File: src/rtl/game_ctrl.sv
// Whac-A-Mole top-level sequencer: button debouncing, game state machine, second timer, best score.
// Latency: a clean button edge becomes a press pulse 2+DEBOUNCE_CYCLES+1 edges after first sample; state follows one edge later.
// No flow control: presses that mean nothing in the current state are dropped, never queued.
module game_ctrl #(
  parameter int TICK_DIV          = 100_000_000,
  parameter int DEBOUNCE_CYCLES   = 1_000_000,
  parameter int GAME_SECONDS      = 60,
  parameter int COUNTDOWN_SECONDS = 3
) (
  input  logic       clk,
  input  logic       rst_n,
  input  logic       start_btn,
  input  logic       pause_btn,
  input  logic       scorezero,
  input  logic [8:0] score,
  output logic [4:0] state,
  output logic       logic_rst,
  output logic [6:0] time_left,
  output logic [1:0] countdown,
  output logic [7:0] best_score,
  output logic       game_over
);

  // Counter widths; the debounce counter must hold DEBOUNCE_CYCLES-1 even when that is 0.
  localparam int TW = (TICK_DIV > 1) ? $clog2(TICK_DIV) : 1;
  localparam int DW = (DEBOUNCE_CYCLES > 1) ? $clog2(DEBOUNCE_CYCLES) : 1;
  localparam logic [TW-1:0] TICK_MAX = TW'(TICK_DIV - 1);
  localparam logic [DW-1:0] DEB_MAX  = DW'(DEBOUNCE_CYCLES - 1);

  typedef enum logic [4:0] {
    S_IDLE      = 5'd0,
    S_SETUP     = 5'd1,
    S_COUNTDOWN = 5'd2,
    S_PLAY      = 5'd3,
    S_PAUSE     = 5'd4,
    S_OVER      = 5'd5
  } state_t;

  state_t state_q;

  // Bit 0 is the start button, bit 1 the pause button.
  logic [1:0]         btn_raw;
  logic [1:0]         sync1;
  logic [1:0]         sync2;
  logic [1:0]         deb;
  logic [1:0]         deb_d;
  logic [1:0]         press;
  logic [1:0][DW-1:0] deb_cnt;

  logic          start_press;
  logic          pause_press;
  logic [TW-1:0] tick_cnt;
  logic          sec_tick;

  // Score bit 8 is a sign/overflow bit from gamelogic that the best-score path does not use.
  logic score_unused;

  assign btn_raw      = {pause_btn, start_btn};
  assign start_press  = press[0];
  assign pause_press  = press[1];
  assign sec_tick     = (tick_cnt == TICK_MAX);
  assign state        = state_q;
  assign score_unused = score[8];

  // Per-button synchronizer, debounce counter and rising-edge press pulse.
  // The debounced level only moves after the synchronized level has disagreed
  // with it for DEBOUNCE_CYCLES consecutive cycles; any agreement restarts the count.
  always_ff @(posedge clk or negedge rst_n) begin
    if (!rst_n) begin
      sync1   <= '0;
      sync2   <= '0;
      deb     <= '0;
      deb_d   <= '0;
      press   <= '0;
      deb_cnt <= '0;
    end else begin
      sync1 <= btn_raw;
      sync2 <= sync1;
      deb_d <= deb;
      press <= deb & ~deb_d;
      for (int b = 0; b < 2; b++) begin
        if (sync2[b] == deb[b]) begin
          deb_cnt[b] <= '0;
        end else if (deb_cnt[b] == DEB_MAX) begin
          deb_cnt[b] <= '0;
          deb[b]     <= sync2[b];
        end else begin
          deb_cnt[b] <= deb_cnt[b] + 1'b1;
        end
      end
    end
  end

  // Game state machine together with the second timer and all registered outputs.
  // The second timer free-runs in COUNTDOWN and PLAY, freezes in PAUSE so a resumed
  // round keeps its partial second, and is cleared everywhere else and on entry to PLAY
  // from COUNTDOWN so the first played second is a full one.
  always_ff @(posedge clk or negedge rst_n) begin
    if (!rst_n) begin
      state_q    <= S_IDLE;
      logic_rst  <= 1'b1;
      time_left  <= '0;
      countdown  <= '0;
      best_score <= '0;
      game_over  <= 1'b0;
      tick_cnt   <= '0;
    end else begin
      game_over <= 1'b0;
      case (state_q)
        S_IDLE: begin
          tick_cnt <= '0;
          if (start_press) begin
            state_q   <= S_SETUP;
            logic_rst <= 1'b0;
          end
        end

        S_SETUP: begin
          tick_cnt <= '0;
          if (start_press) begin
            state_q   <= S_COUNTDOWN;
            countdown <= 2'(COUNTDOWN_SECONDS);
          end
        end

        S_COUNTDOWN: begin
          if (sec_tick) begin
            tick_cnt <= '0;
            if (countdown == 2'd1) begin
              state_q   <= S_PLAY;
              time_left <= 7'(GAME_SECONDS);
            end else begin
              countdown <= countdown - 2'd1;
            end
          end else begin
            tick_cnt <= tick_cnt + 1'b1;
          end
        end

        S_PLAY: begin
          tick_cnt <= sec_tick ? '0 : tick_cnt + 1'b1;
          if (scorezero || (sec_tick && time_left == 7'd1)) begin
            // Game ends: flag it for one cycle and latch a new record if beaten.
            state_q   <= S_OVER;
            game_over <= 1'b1;
            if (sec_tick && time_left == 7'd1) begin
              time_left <= '0;
            end
            if (score[7:0] > best_score) begin
              best_score <= score[7:0];
            end
          end else begin
            if (pause_press) begin
              state_q <= S_PAUSE;
            end
            if (sec_tick) begin
              time_left <= time_left - 7'd1;
            end
          end
        end

        S_PAUSE: begin
          // Timer held; scorezero cannot end a paused round.
          if (pause_press) begin
            state_q <= S_PLAY;
          end
        end

        S_OVER: begin
          tick_cnt <= '0;
          if (start_press) begin
            state_q   <= S_IDLE;
            logic_rst <= 1'b1;
            time_left <= '0;
            countdown <= '0;
          end
        end

        default: begin
          // Unreachable encodings fall back to a clean IDLE.
          state_q   <= S_IDLE;
          logic_rst <= 1'b1;
          time_left <= '0;
          countdown <= '0;
          tick_cnt  <= '0;
        end
      endcase
    end
  end

endmodule

File: config.mk
export PLATFORM = asap7
export DESIGN_NAME = game_ctrl
export DESIGN_NICKNAME = d
export VERILOG_FILES = /design/src/rtl/game_ctrl.sv
export SDC_FILE = /design/constraint.sdc
export NUM_CORES = 1
export LEC_CHECK = 0
export ABC_AREA = 1
export BUFFER_PORTS_ARGS = -buffer_cell BUFx2_ASAP7_75t_R
export CORE_ASPECT_RATIO = 0.8
export CORE_MARGIN = 1
export CORE_UTILIZATION = 62
export CORNER = TC
export DETAILED_ROUTE_END_ITERATION = 8
export GPL_ROUTABILITY_DRIVEN = 0
export PLACE_DENSITY = 0.84
export SLEW_MARGIN = 20
export SYNTH_ARGS = -nofsm -noshare
export SYNTH_HDL_FRONTEND = slang
export SYNTH_SLANG_ARGS = --single-unit
File: constraint.sdc
# times in ps, capacitances in fF
create_clock -name clk -period 358 [get_ports clk]
set_input_delay 53.7 -clock clk [delete_from_list [all_inputs] [get_ports clk]]
set_output_delay 53.7 -clock clk [all_outputs]
set_load 5 [all_outputs]
==> results of run 1 <==
[metal layers]
layer / vias to the layer above / share of wire, % / GRT usage (%)
M7: - / 0 / 0
M6: 0 / 0 / 0
M5: 0 / 2.0 / 1.99
M4: 35 / 8.1 / 2.42
M3: 308 / 53 / 21.5
M2: 3424 / 37 / 21.8
M1: 2375 / - / -
[layout make-up]
cell class              instances  area [um2]
clock buffers                  10        1.12
clock inverters                 6       0.671
fillers                       684        40.1
inverters                     115        5.25
multi-input cells             455        47.0
flip-flops and latches         99        37.5
well taps                      78        2.27
tie cells                     101        4.42
repair buffers                 48        3.70
[power by group through the flow]
| stage | clock, uW | sequential (uW) | combinational [uW] |
|---|---|---|---|
| finish | 191 | 196 | 51.7 |
| global route | 205 | 197 | 54.8 |
| CTS | 195 | 197 | 51.3 |
| detailed placement | 0 | 203 | 50.3 |
| global placement | 0 | 203 | 49.3 |
| floorplan | 0 | 203 | 35.8 |
[cell usage after synthesis, types with 2 or more instances]
| cell type | count |
|---|---|
| OR3x1 | 11 |
| AND3x1 | 49 |
| INVx2 | 8 |
| INVx3 | 2 |
| AOI211x1 | 3 |
| AOI22x1 | 2 |
| NOR3x1 | 11 |
| AND4x1 | 11 |
| AO32x1 | 2 |
| BUFx2 | 6 |
| OAI21x1 | 34 |
| OAI22x1 | 2 |
| NAND2x1 | 92 |
| BUFx3 | 3 |
| DFFASRHQNx1 | 99 |
| INVx1 | 104 |
| MAJx2 | 2 |
| OR2x2 | 5 |
| AND2x2 | 31 |
| AO21x1 | 38 |
| NOR2x1 | 65 |
| XOR2x2 | 15 |
| OR4x1 | 4 |
| NAND2x2 | 8 |
| NAND3x1 | 15 |
| NOR2x2 | 8 |
| OA21x2 | 14 |
| AOI21x1 | 26 |
[timing repair]
action / in CTS / in global routing
setup buffers: 0 / 0
endpoints found under the hold margin: 35 / 0
hold buffers: 5 / 0
[stage by stage]
| step | hold slack, ps | std cells | worst slack [ps] | total power (uW) | util, % |
|---|---|---|---|---|---|
| finish | 8.46 | 912 | 25.9 | 439 | 71.8 |
| global route | 5.72 | 912 | 15.6 | 456 | 71.8 |
| CTS | 7.16 | 912 | 29.8 | 443 | 71.8 |
| detailed placement | 47.1 | 891 | 33.2 | 254 | 70.2 |
| global placement | 47.5 | 891 | 40.1 | 252 | 70.2 |
| floorplan | 27.0 | 781 | 53.1 | 239 | - |
[state kept, by name, indices dropped and copies added, names as in the netlist]
| name | count |
|---|---|
| time_left | 7 |
| press | 2 |
| sync2 | 2 |
| best_score | 8 |
| game_over | 1 |
| tick_cnt | 27 |
| logic_rst | 1 |
| state | 3 |
| deb_cnt | 40 |
| deb_d | 2 |
| sync1 | 2 |
| deb | 2 |
| countdown | 2 |
[worst register-to-register path, delay by kind of cell, from the launching register on]
kind | cells | stage delay (ps)
AOI/OAI and AO/OA | 2 | 47
and+or+nand+nor | 6 | 153
DFF | 1 | 89
buffers and inverters | 1 | 25
[worst max path at each step]
stage | slack (ps) | startpoint | cells past startpoint | end
3_3_place_gp | 40 | state[2]$_DFFE_PN0P_ | 9 | time_left[4]$_DFFE_PN0P_
2_1_floorplan | 53 | state[2]$_DFFE_PN0P_ | 9 | time_left[6]$_DFFE_PN0P_
3_5_place_dp | 33 | state[2]$_DFFE_PN0P_ | 9 | time_left[3]$_DFFE_PN0P_
6_report | 26 | state[2]$_DFFE_PN0P_ | 9 | time_left[0]$_DFFE_PN0P_
5_1_grt | 16 | state[2]$_DFFE_PN0P_ | 9 | time_left[0]$_DFFE_PN0P_
4_1_cts | 30 | state[2]$_DFFE_PN0P_ | 9 | time_left[0]$_DFFE_PN0P_
[logic make-up after synthesis]
kind of cell / Yosys count
buf+inv: 126
simple gates: 314
flops: 99
compound gates: 124
xor+xnor: 15
fa+ha+maj: 2
other cells: 2
==> run metrics, run 1 <==
run status=completed; largest area contributor in the netlist=DFFASRHQNx1; total grt overflow=0; setup_tns=0 ps; starting density of the core=63.9%; part of the power in registers=44.7%; CP startpoint kind=flop; WP buf/inv=1; fmax=3.01 GHz; worst clock skew=5.73 ps; hold path depth=3; WL M4=125 um; Synth Register Bits=99; core footprint=142 um2; max-cap violations=0; Distinct cells, synth=40; DRC viols=0; crit-path max cell delay=89 ps; WS Path Type=reg -> reg; number of global-route vias before repair=5914; H-tree Lvls=3; Vias/cell=approximately 6.7; largest family of logic cells by synthesized area=simple AND/OR/NAND/NOR gates; share of cells above drive strength 1=19.5%; switching portion of total power=between 30% and 40%; final hold vios=0; family with the most delay on the worst path=simple AND/OR/NAND/NOR gates; Clk Latency, worst-skew pair=slightly below 70 ps; Mapped Cells=682; DRT Wirelength=1.54 mm; remaining antenna violation count=0; most frequent cells in the layout=INVx1, DFFASRHQNx1, TIEHIx1; synth top area cells=DFFASRHQNx1, NAND2x1, NOR2x1; end of the worst hold path=best_score[7]$_DFFE_PN0P_; final slew viol count=0; commonest non-fill, non-tap cell in the layout=INVx1; fin crit share=between 90% and 100%; Crit path required time=409 ps; YS warnings=1; PortBufs=34; Crit-path slowest cell=DFFASRHQNx1; Comb power frac=about an eighth; # rows=39; via count=6142; Slew HR=63.5%; Compound-Gate Fraction of Synth Area=14.9%; critical path peak fanout=9; Adder-Cell Fraction of Synth Area=less than 1%; CTS tree=done; die height=12.8 um; register-to-register setup slack=26 ps; largest net degree at the start of global routing=between 40 and 50; WP data arrival=383 ps; Reg2Reg Depth=9; hold crit path type=in -> reg; post-synthesis average cell area=~0.13 um2; leading register cell type out of synthesis=DFFASRHQNx1; RSZ-0062 raised after global routing=no; synthesized area=slightly above 90 um2; top-area cell type share of the netlist area=41.3%; Psw=around 160 uW; Worst Setup End Kind=flop; worst r2r dst=time_left[0]$_DFFE_PN0P_; layout net count=843; DR WL M3=815 um; clock sink count=99; FF-to-FF Start=state[2]$_DFFE_PN0P_; drt first pass iters=3; Resized Gates After CTS=0; mean routed wirelength per cell=about 1.7 um; Synth async-reset ratio=between 90% and 100%; Final min period=332 ps; register area share after synthesis=about two fifths; XOR/XNOR share of the synthesized area=2.65%; root buf cell=BUFx4; CTS clk-pin slew, worst paths=32 ps; TritonCTS Buffers=9; ant diodes=0; Peak supply drop=3.25 mV; CP Cell Sequence=INVx4 -> NOR2x2 -> AND3x1 -> AO21x1 -> AOI21x1 -> NAND2x2 -> NOR2x2 -> NAND2x1 -> NAND2x1; DP Wirelength=between 1 and 1.5 mm; min-delay src=score[7]; M2 Routed Length=564 um; Die X=15.5 um; worst slew pin tran=117 ps; CTS max path bufs=2; LEAKAGE=between 0.07 and 0.08 uW; Clk pwr share=43.5%; Synth-to-Final Area Change=12.3%; IO Pins=38; initial DRC count=142; P_int=277 uW; Final setup viols=0; Post-DP Area=99.9 um2; simple-gate share of the synthesized area=33.9%; first-pass GRT wire length=about 2.6 mm; die area=199 um2; Pwr Density=4310 nW/um2; Final Cell Area=102 um2; gr usage total=under 10%
Note: power is estimated with default switching activity, not from simulation.
==> run 2: changes to the inputs <==
--- a/config.mk
+++ b/config.mk
@@ -11,6 +11,7 @@
 export CORE_MARGIN = 1
 export CORE_UTILIZATION = 62
 export CORNER = TC
+export CTS_BUF_LIST = BUFx16f_ASAP7_75t_R
 export DETAILED_ROUTE_END_ITERATION = 8
 export GPL_ROUTABILITY_DRIVEN = 0
 export PLACE_DENSITY = 0.84
==> run 2 against run 1 <==
Against the previous run:
- power up 32%
- combinational power is 2% lower
- global-route usage is essentially flat
- setup slack improved by 2.4 ps
- critical path type unchanged
- highest routed layer unchanged
==> run metrics, run 2 (synthesis gave the netlist of run 1 again) <==
die height=12.8 um (unchanged); CP Cell Sequence=INVx4 -> NOR2x2 -> AND3x1 -> AO21x1 -> AOI21x1 -> NAND2x2 -> NOR2x2 -> NAND2x1 -> NAND2x1; FF-to-FF Start=state[2]$_DFFE_PN0P_; hold path depth=1 (-2); # rows=39 (unchanged); clock sink count=99 (unchanged); H-tree Lvls=3 (unchanged); final slew viol count=0 (unchanged); DP Wirelength=1.19 mm (unchanged); IO Pins=38 (unchanged); WP buf/inv=1 (unchanged); Worst Hold Slack=4.25 ps (-4.21 ps); max-cap violations=0 (unchanged); final hold vios=0 (unchanged); Final Cell Area=103 um2 (+1.4%); Resized Gates After CTS=0 (unchanged); Crit path required time=387 ps (-22 ps); fmax=3.03 GHz (+0.74%); Synth-to-Final Area Change=13.9%; Vias/cell=6.71 (-0.32%); Peak supply drop=3.78 mV (+16%); worst slew pin tran=116 ps (-0.593 ps); first-pass GRT wire length=2.62 mm (+0.23%); share of cells above drive strength 1=19.1% (-0.49 points); run status=completed; root buf cell=BUFx16f; gr usage total=9.81% (+0.014 points); critical path peak fanout=9 (unchanged); LEAKAGE=0.0757 uW (+4.0%); largest net degree at the start of global routing=43 (unchanged); number of global-route vias before repair=5892 (-0.37%); Crit-path slowest cell=DFFASRHQNx1; CTS tree=done; hold_buf cts=0 (-5); TritonCTS Buffers=9 (unchanged); CTS clk-pin slew, worst paths=15 ps (-17 ps); Clk Latency, worst-skew pair=50 ps (-19 ps); CTS max path bufs=2 (unchanged); core footprint=142 um2 (unchanged); WS Path Type=reg -> reg; biggest regs=deb_cnt (40), tick_cnt (27), best_score (8); total grt overflow=0 (unchanged); die area=199 um2 (unchanged); Slew HR=63.7% (+0.19 points); remaining antenna violation count=0 (unchanged); crit-path max cell delay=83 ps (-5 ps); WP data arrival=358 ps (-24 ps); Pwr Density=5590 nW/um2 (+30%); DRC viols=0 (unchanged); register-to-register setup slack=28 ps (+2 ps); worst clock skew=4.40 ps (-1.33 ps); CP startpoint kind=flop; Worst Setup End Kind=flop; Final min period=330 ps (-2.43 ps); PortBufs=34 (unchanged); worst r2r dst=time_left[3]$_DFFE_PN0P_; mean routed wirelength per cell=1.69 um (+0.29%); end of the worst hold path=sync1[0]$_DFF_PN0_; hold crit path type=in -> reg; DRT Wirelength=1.53 mm (-0.26%); Top reg by flops=deb_cnt; Final setup viols=0 (unchanged); family with the most delay on the worst path=simple AND/OR/NAND/NOR gates; Setup Buffers After CTS=0 (unchanged); fin crit share=92.1% (-0.68 points); Reg2Reg Depth=9 (unchanged); setup_tns=0 ps (unchanged); ant diodes=0 (unchanged); initial DRC count=178 (+25%); min-delay src=start_btn; commonest non-fill, non-tap cell in the layout=INVx1; drt first pass iters=4 (+1); RSZ-0062 raised after global routing=no; via count=6089 (-0.86%); Die X=15.5 um (unchanged); layout net count=838 (-0.59%); Post-DP Area=99.9 um2 (unchanged); Largest register FFs=40 (unchanged); starting density of the core=63.9% (unchanged); most frequent cells in the layout=INVx1, DFFASRHQNx1, TIEHIx1
==> run 2: changes by cell type in the layout (fill, tap and decap cells not counted), sizes merged <==
cell  previous run  this run
INV            121       122
BUF             58        52
==> run 2: worst max-delay path by stage <==
stage                                     from                       end  slack, ps  cells after the start
after global routing      state[2]$_DFFE_PN0P_  time_left[3]$_DFFE_PN0P_         18                      9
final                     state[2]$_DFFE_PN0P_  time_left[3]$_DFFE_PN0P_         28                      9
after global placement    state[2]$_DFFE_PN0P_  time_left[4]$_DFFE_PN0P_         40                      9
after floorplan           state[2]$_DFFE_PN0P_  time_left[6]$_DFFE_PN0P_         53                      9
after CTS                 state[2]$_DFFE_PN0P_  time_left[3]$_DFFE_PN0P_         32                      9
after detailed placement  state[2]$_DFFE_PN0P_  time_left[3]$_DFFE_PN0P_         33                      9
==> run 2: worst reg2reg max path, stage by stage (launching register included) <==
cell	delay, ps
DFFASRHQNx1	83
INVx4	25
NOR2x2	28
AND3x1	33
AO21x1	28
AOI21x1	19
NAND2x2	26
NOR2x2	35
NAND2x1	17
NAND2x1	14
==> run 2: per-layer routing <==
metal / vias to the layer above / GRT usage (%) / wire length (um)
M2: 3394 / 22.0 / 559
M1: 2365 / - / -
M5: 0 / 1.93 / 30
M3: 296 / 21.5 / 819
M7: - / 0 / 0
M4: 34 / 2.30 / 122
M6: 0 / 0 / 0
==> run 2: final cells by class <==
class	count	area, um2
repair buffers	43	3.34
multi-input cells	455	47.0
well taps	78	2.27
inverters	115	5.25
clock inverters	7	0.729
fillers	668	38.7
tie cells	101	4.42
flip-flops and latches	99	37.5
clock buffers	9	2.89
==> run 2: per-stage QoR <==
| stage | total power, uW | setup WS, ps | cells | util (%) |
|---|---|---|---|---|
| after floorplan | 239 | 53.1 | 781 | - |
| after global placement | 252 | 40.1 | 891 | 70.2 |
| after detailed placement | 254 | 33.2 | 891 | 70.2 |
| after CTS | 580 | 31.9 | 907 | 72.8 |
| after global routing | 596 | 18.1 | 907 | 72.8 |
| final | 578 | 28.4 | 907 | 72.8 |
==> run 2: power breakdown <==
group,switching (uW),internal (uW)
combinational,35.8,14.7
clock,144,185
sequential,3.84,195
==> run 3: changes to the inputs <==
--- a/config.mk
+++ b/config.mk
@@ -6,15 +6,15 @@
 export NUM_CORES = 1
 export LEC_CHECK = 0
 export ABC_AREA = 1
-export BUFFER_PORTS_ARGS = -buffer_cell BUFx2_ASAP7_75t_R
 export CORE_ASPECT_RATIO = 0.8
 export CORE_MARGIN = 1
-export CORE_UTILIZATION = 62
+export CORE_UTILIZATION = 69
 export CORNER = TC
 export CTS_BUF_LIST = BUFx16f_ASAP7_75t_R
 export DETAILED_ROUTE_END_ITERATION = 8
+export DONT_BUFFER_PORTS = 1
 export GPL_ROUTABILITY_DRIVEN = 0
-export PLACE_DENSITY = 0.84
+export PLACE_DENSITY = 0.89
 export SLEW_MARGIN = 20
 export SYNTH_ARGS = -nofsm -noshare
 export SYNTH_HDL_FRONTEND = slang
==> constraint.sdc (replaced) <==
# times in ps, capacitances in fF
create_clock -name clk -period 405 [get_ports clk]
set_input_delay 60.75 -clock clk [delete_from_list [all_inputs] [get_ports clk]]
set_output_delay 60.75 -clock clk [all_outputs]
set_load 5 [all_outputs]
==> run 3 against run 2 <==
Against the previous run:
- via count down 1.0%
- final cell count down 4.5%
- setup slack better by 29 ps
- critical path type unchanged
==> run metrics, run 3 (synthesis gave the netlist of run 1 again) <==
run status=completed; initial DRC count=145 (-19%); Pwr Density=4900 nW/um2 (-12%); first-pass GRT wire length=2.60 mm (-0.99%); setup_tns=0 ps (unchanged); Final setup viols=0 (unchanged); family with the most delay on the worst path=compound AO/OA/AOI/OAI gates; worst slew pin tran=166 ps (+49.7 ps); RSZ-0062 raised after global routing=no; Crit-path slowest cell=DFFASRHQNx1; CP startpoint kind=flop; DRC viols=0 (unchanged); # rows=37 (-5.1%); CP Cell Sequence=INVx3 -> AND3x1 -> INVx2 -> AOI21x1 -> AOI21x1 -> AOI21x1; biggest regs=deb_cnt (40), tick_cnt (27), best_score (8); worst clock skew=6.38 ps (+1.98 ps); Setup Buffers After CTS=0 (unchanged); die area=182 um2 (-8.7%); FF-to-FF Start=state[1]$_DFFE_PN0P_; Synth-to-Final Area Change=10.6%; Largest register FFs=40 (unchanged); Vias/cell=6.96 (+3.7%); ant diodes=0 (unchanged); final hold vios=0 (unchanged); root buf cell=BUFx16f; commonest non-fill, non-tap cell in the layout=INVx1; critical path peak fanout=17 (+8); WS Path Type=reg -> reg; register-to-register setup slack=57 ps (+29 ps); placed cells=848 (-4.8%); hold crit path type=in -> reg; Crit. Startpoint=state[1]$_DFFE_PN0P_; LEAKAGE=0.0716 uW (-5.4%); starting density of the core=71.1% (+7.2 points); layout net count=802 (-4.3%); max-cap violations=0 (unchanged); crit-path max cell delay=91 ps (+7 ps); IO Pins=38 (unchanged); Top reg by flops=deb_cnt; Finished Core Util=78.6% (+5.8 points); mean routed wirelength per cell=1.77 um (+5.0%); fillers=573 (-14%); critical path depth=6 (-3); gr usage total=10.7% (+0.85 points); clock sink count=99 (unchanged); H-tree Lvls=3 (unchanged); Final WS setup=57.3 ps (+28.9 ps); total power=493 uW (-15%); Final min period=348 ps (+18.1 ps); CP dominant cell by count=AOI21x1; drt first pass iters=4 (unchanged); Die X=14.8 um (-4.5%); largest net degree at the start of global routing=100 (+130%); most frequent cells in the layout=INVx1, DFFASRHQNx1, TIEHIx1; core footprint=128 um2 (-10%); Critical path destination=best_score[7]$_DFFE_PN0P_; DP Wirelength=1.16 mm (-3.0%); via count=6026 (-1.0%); final non-filler cell total=866 (-4.5%); total grt overflow=0 (unchanged); hold_buf cts=3 (+3); number of global-route vias before repair=5795 (-1.6%); CTS max path bufs=2 (unchanged); Worst Setup End Kind=flop; remaining antenna violation count=0 (unchanged); CTS clk-pin slew, worst paths=13 ps (about the same); WP buf/inv=2 (+1); TritonCTS Buffers=9 (unchanged); CTS tree=done; Peak supply drop=2.48 mV (-34%); DRT Wirelength=1.54 mm (+0.26%); Slew HR=48.2% (-16 points); Reg2Reg Depth=6 (-3); WP data arrival=376 ps (+17 ps); share of cells above drive strength 1=15.2% (-3.9 points); worst r2r dst=best_score[7]$_DFFE_PN0P_; final slew viol count=0 (unchanged); Clk Latency, worst-skew pair=51 ps (about the same); fmax=2.88 GHz (-5.2%); die height=12.3 um (-4.4%); Place WS=57.8 ps (+24.7 ps); min-delay src=pause_btn; PortBufs=0 (-100%); Crit path required time=433 ps (+46 ps); fin crit share=85.8% (-6.2 points)
==> run 3: cell count changes in the layout (fill, tap and decap cells not counted), sizes merged <==
| cell | before | now |
|---|---|---|
| BUF | 52 | 16 |
| INV | 122 | 121 |
==> run 3: stage by stage <==
stage               hold slack, ps  cell area [um2]
floorplan                     34.1             95.2
global placement              41.6             96.8
detailed placement            41.1             96.8
CTS                           11.9              100
global route                  9.26              100
finish                        10.5              100
==> run 3: cell type report <==
cell class                      instances  area [um2]  share of cell area, %
Timing Repair Buffer                    7       0.671                  0.667
Multi-Input combinational cell        455        47.0                   46.8
Tie cell                              101        4.42                   4.40
Sequential cell                        99        37.5                   37.3
Tap cell                               74        2.16                   2.15
Clock inverter                          6       0.525                  0.522
Clock buffer                            9        2.89                   2.87
Inverter                              115        5.25                   5.22
==> run 3: worst reg2reg max path: stages (launching register included) <==
cell         delay, ps
DFFASRHQNx1         91
INVx3               38
AND3x1              43
INVx2               21
AOI21x1             80
AOI21x1             37
AOI21x1             18
==> run 3: worst min path at each step <==
stage	cells after the start	slack (ps)	endpoint
floorplan	0	34	logic_rst$_DFFE_PN1P_
global placement	0	42	deb_cnt[33]$_DFF_PN0_
detailed placement	0	41	deb_cnt[34]$_DFF_PN0_
CTS	1	12	sync1[1]$_DFF_PN0_
global route	1	9	sync1[1]$_DFF_PN0_
finish	1	10	sync1[1]$_DFF_PN0_
==> run 3: power by group <==
part           total, uW  internal (uW)  switching (uW)  leakage [uW]
clock                277            160             117       0.00522
combinational       39.1           9.78            29.2        0.0518
sequential           176            173            3.41        0.0146
total                493            342             150        0.0716
==> run 3: metal layers <==
| metal | wire length (um) | up-vias | global-route usage, % |
|---|---|---|---|
| M7 | 0 | - | 0 |
| M6 | 0 | 0 | 0 |
| M5 | 40 | 0 | 2.47 |
| M4 | 138 | 48 | 2.81 |
| M3 | 824 | 360 | 23.8 |
| M2 | 533 | 3326 | 22.8 |
| M1 | - | 2292 | - |
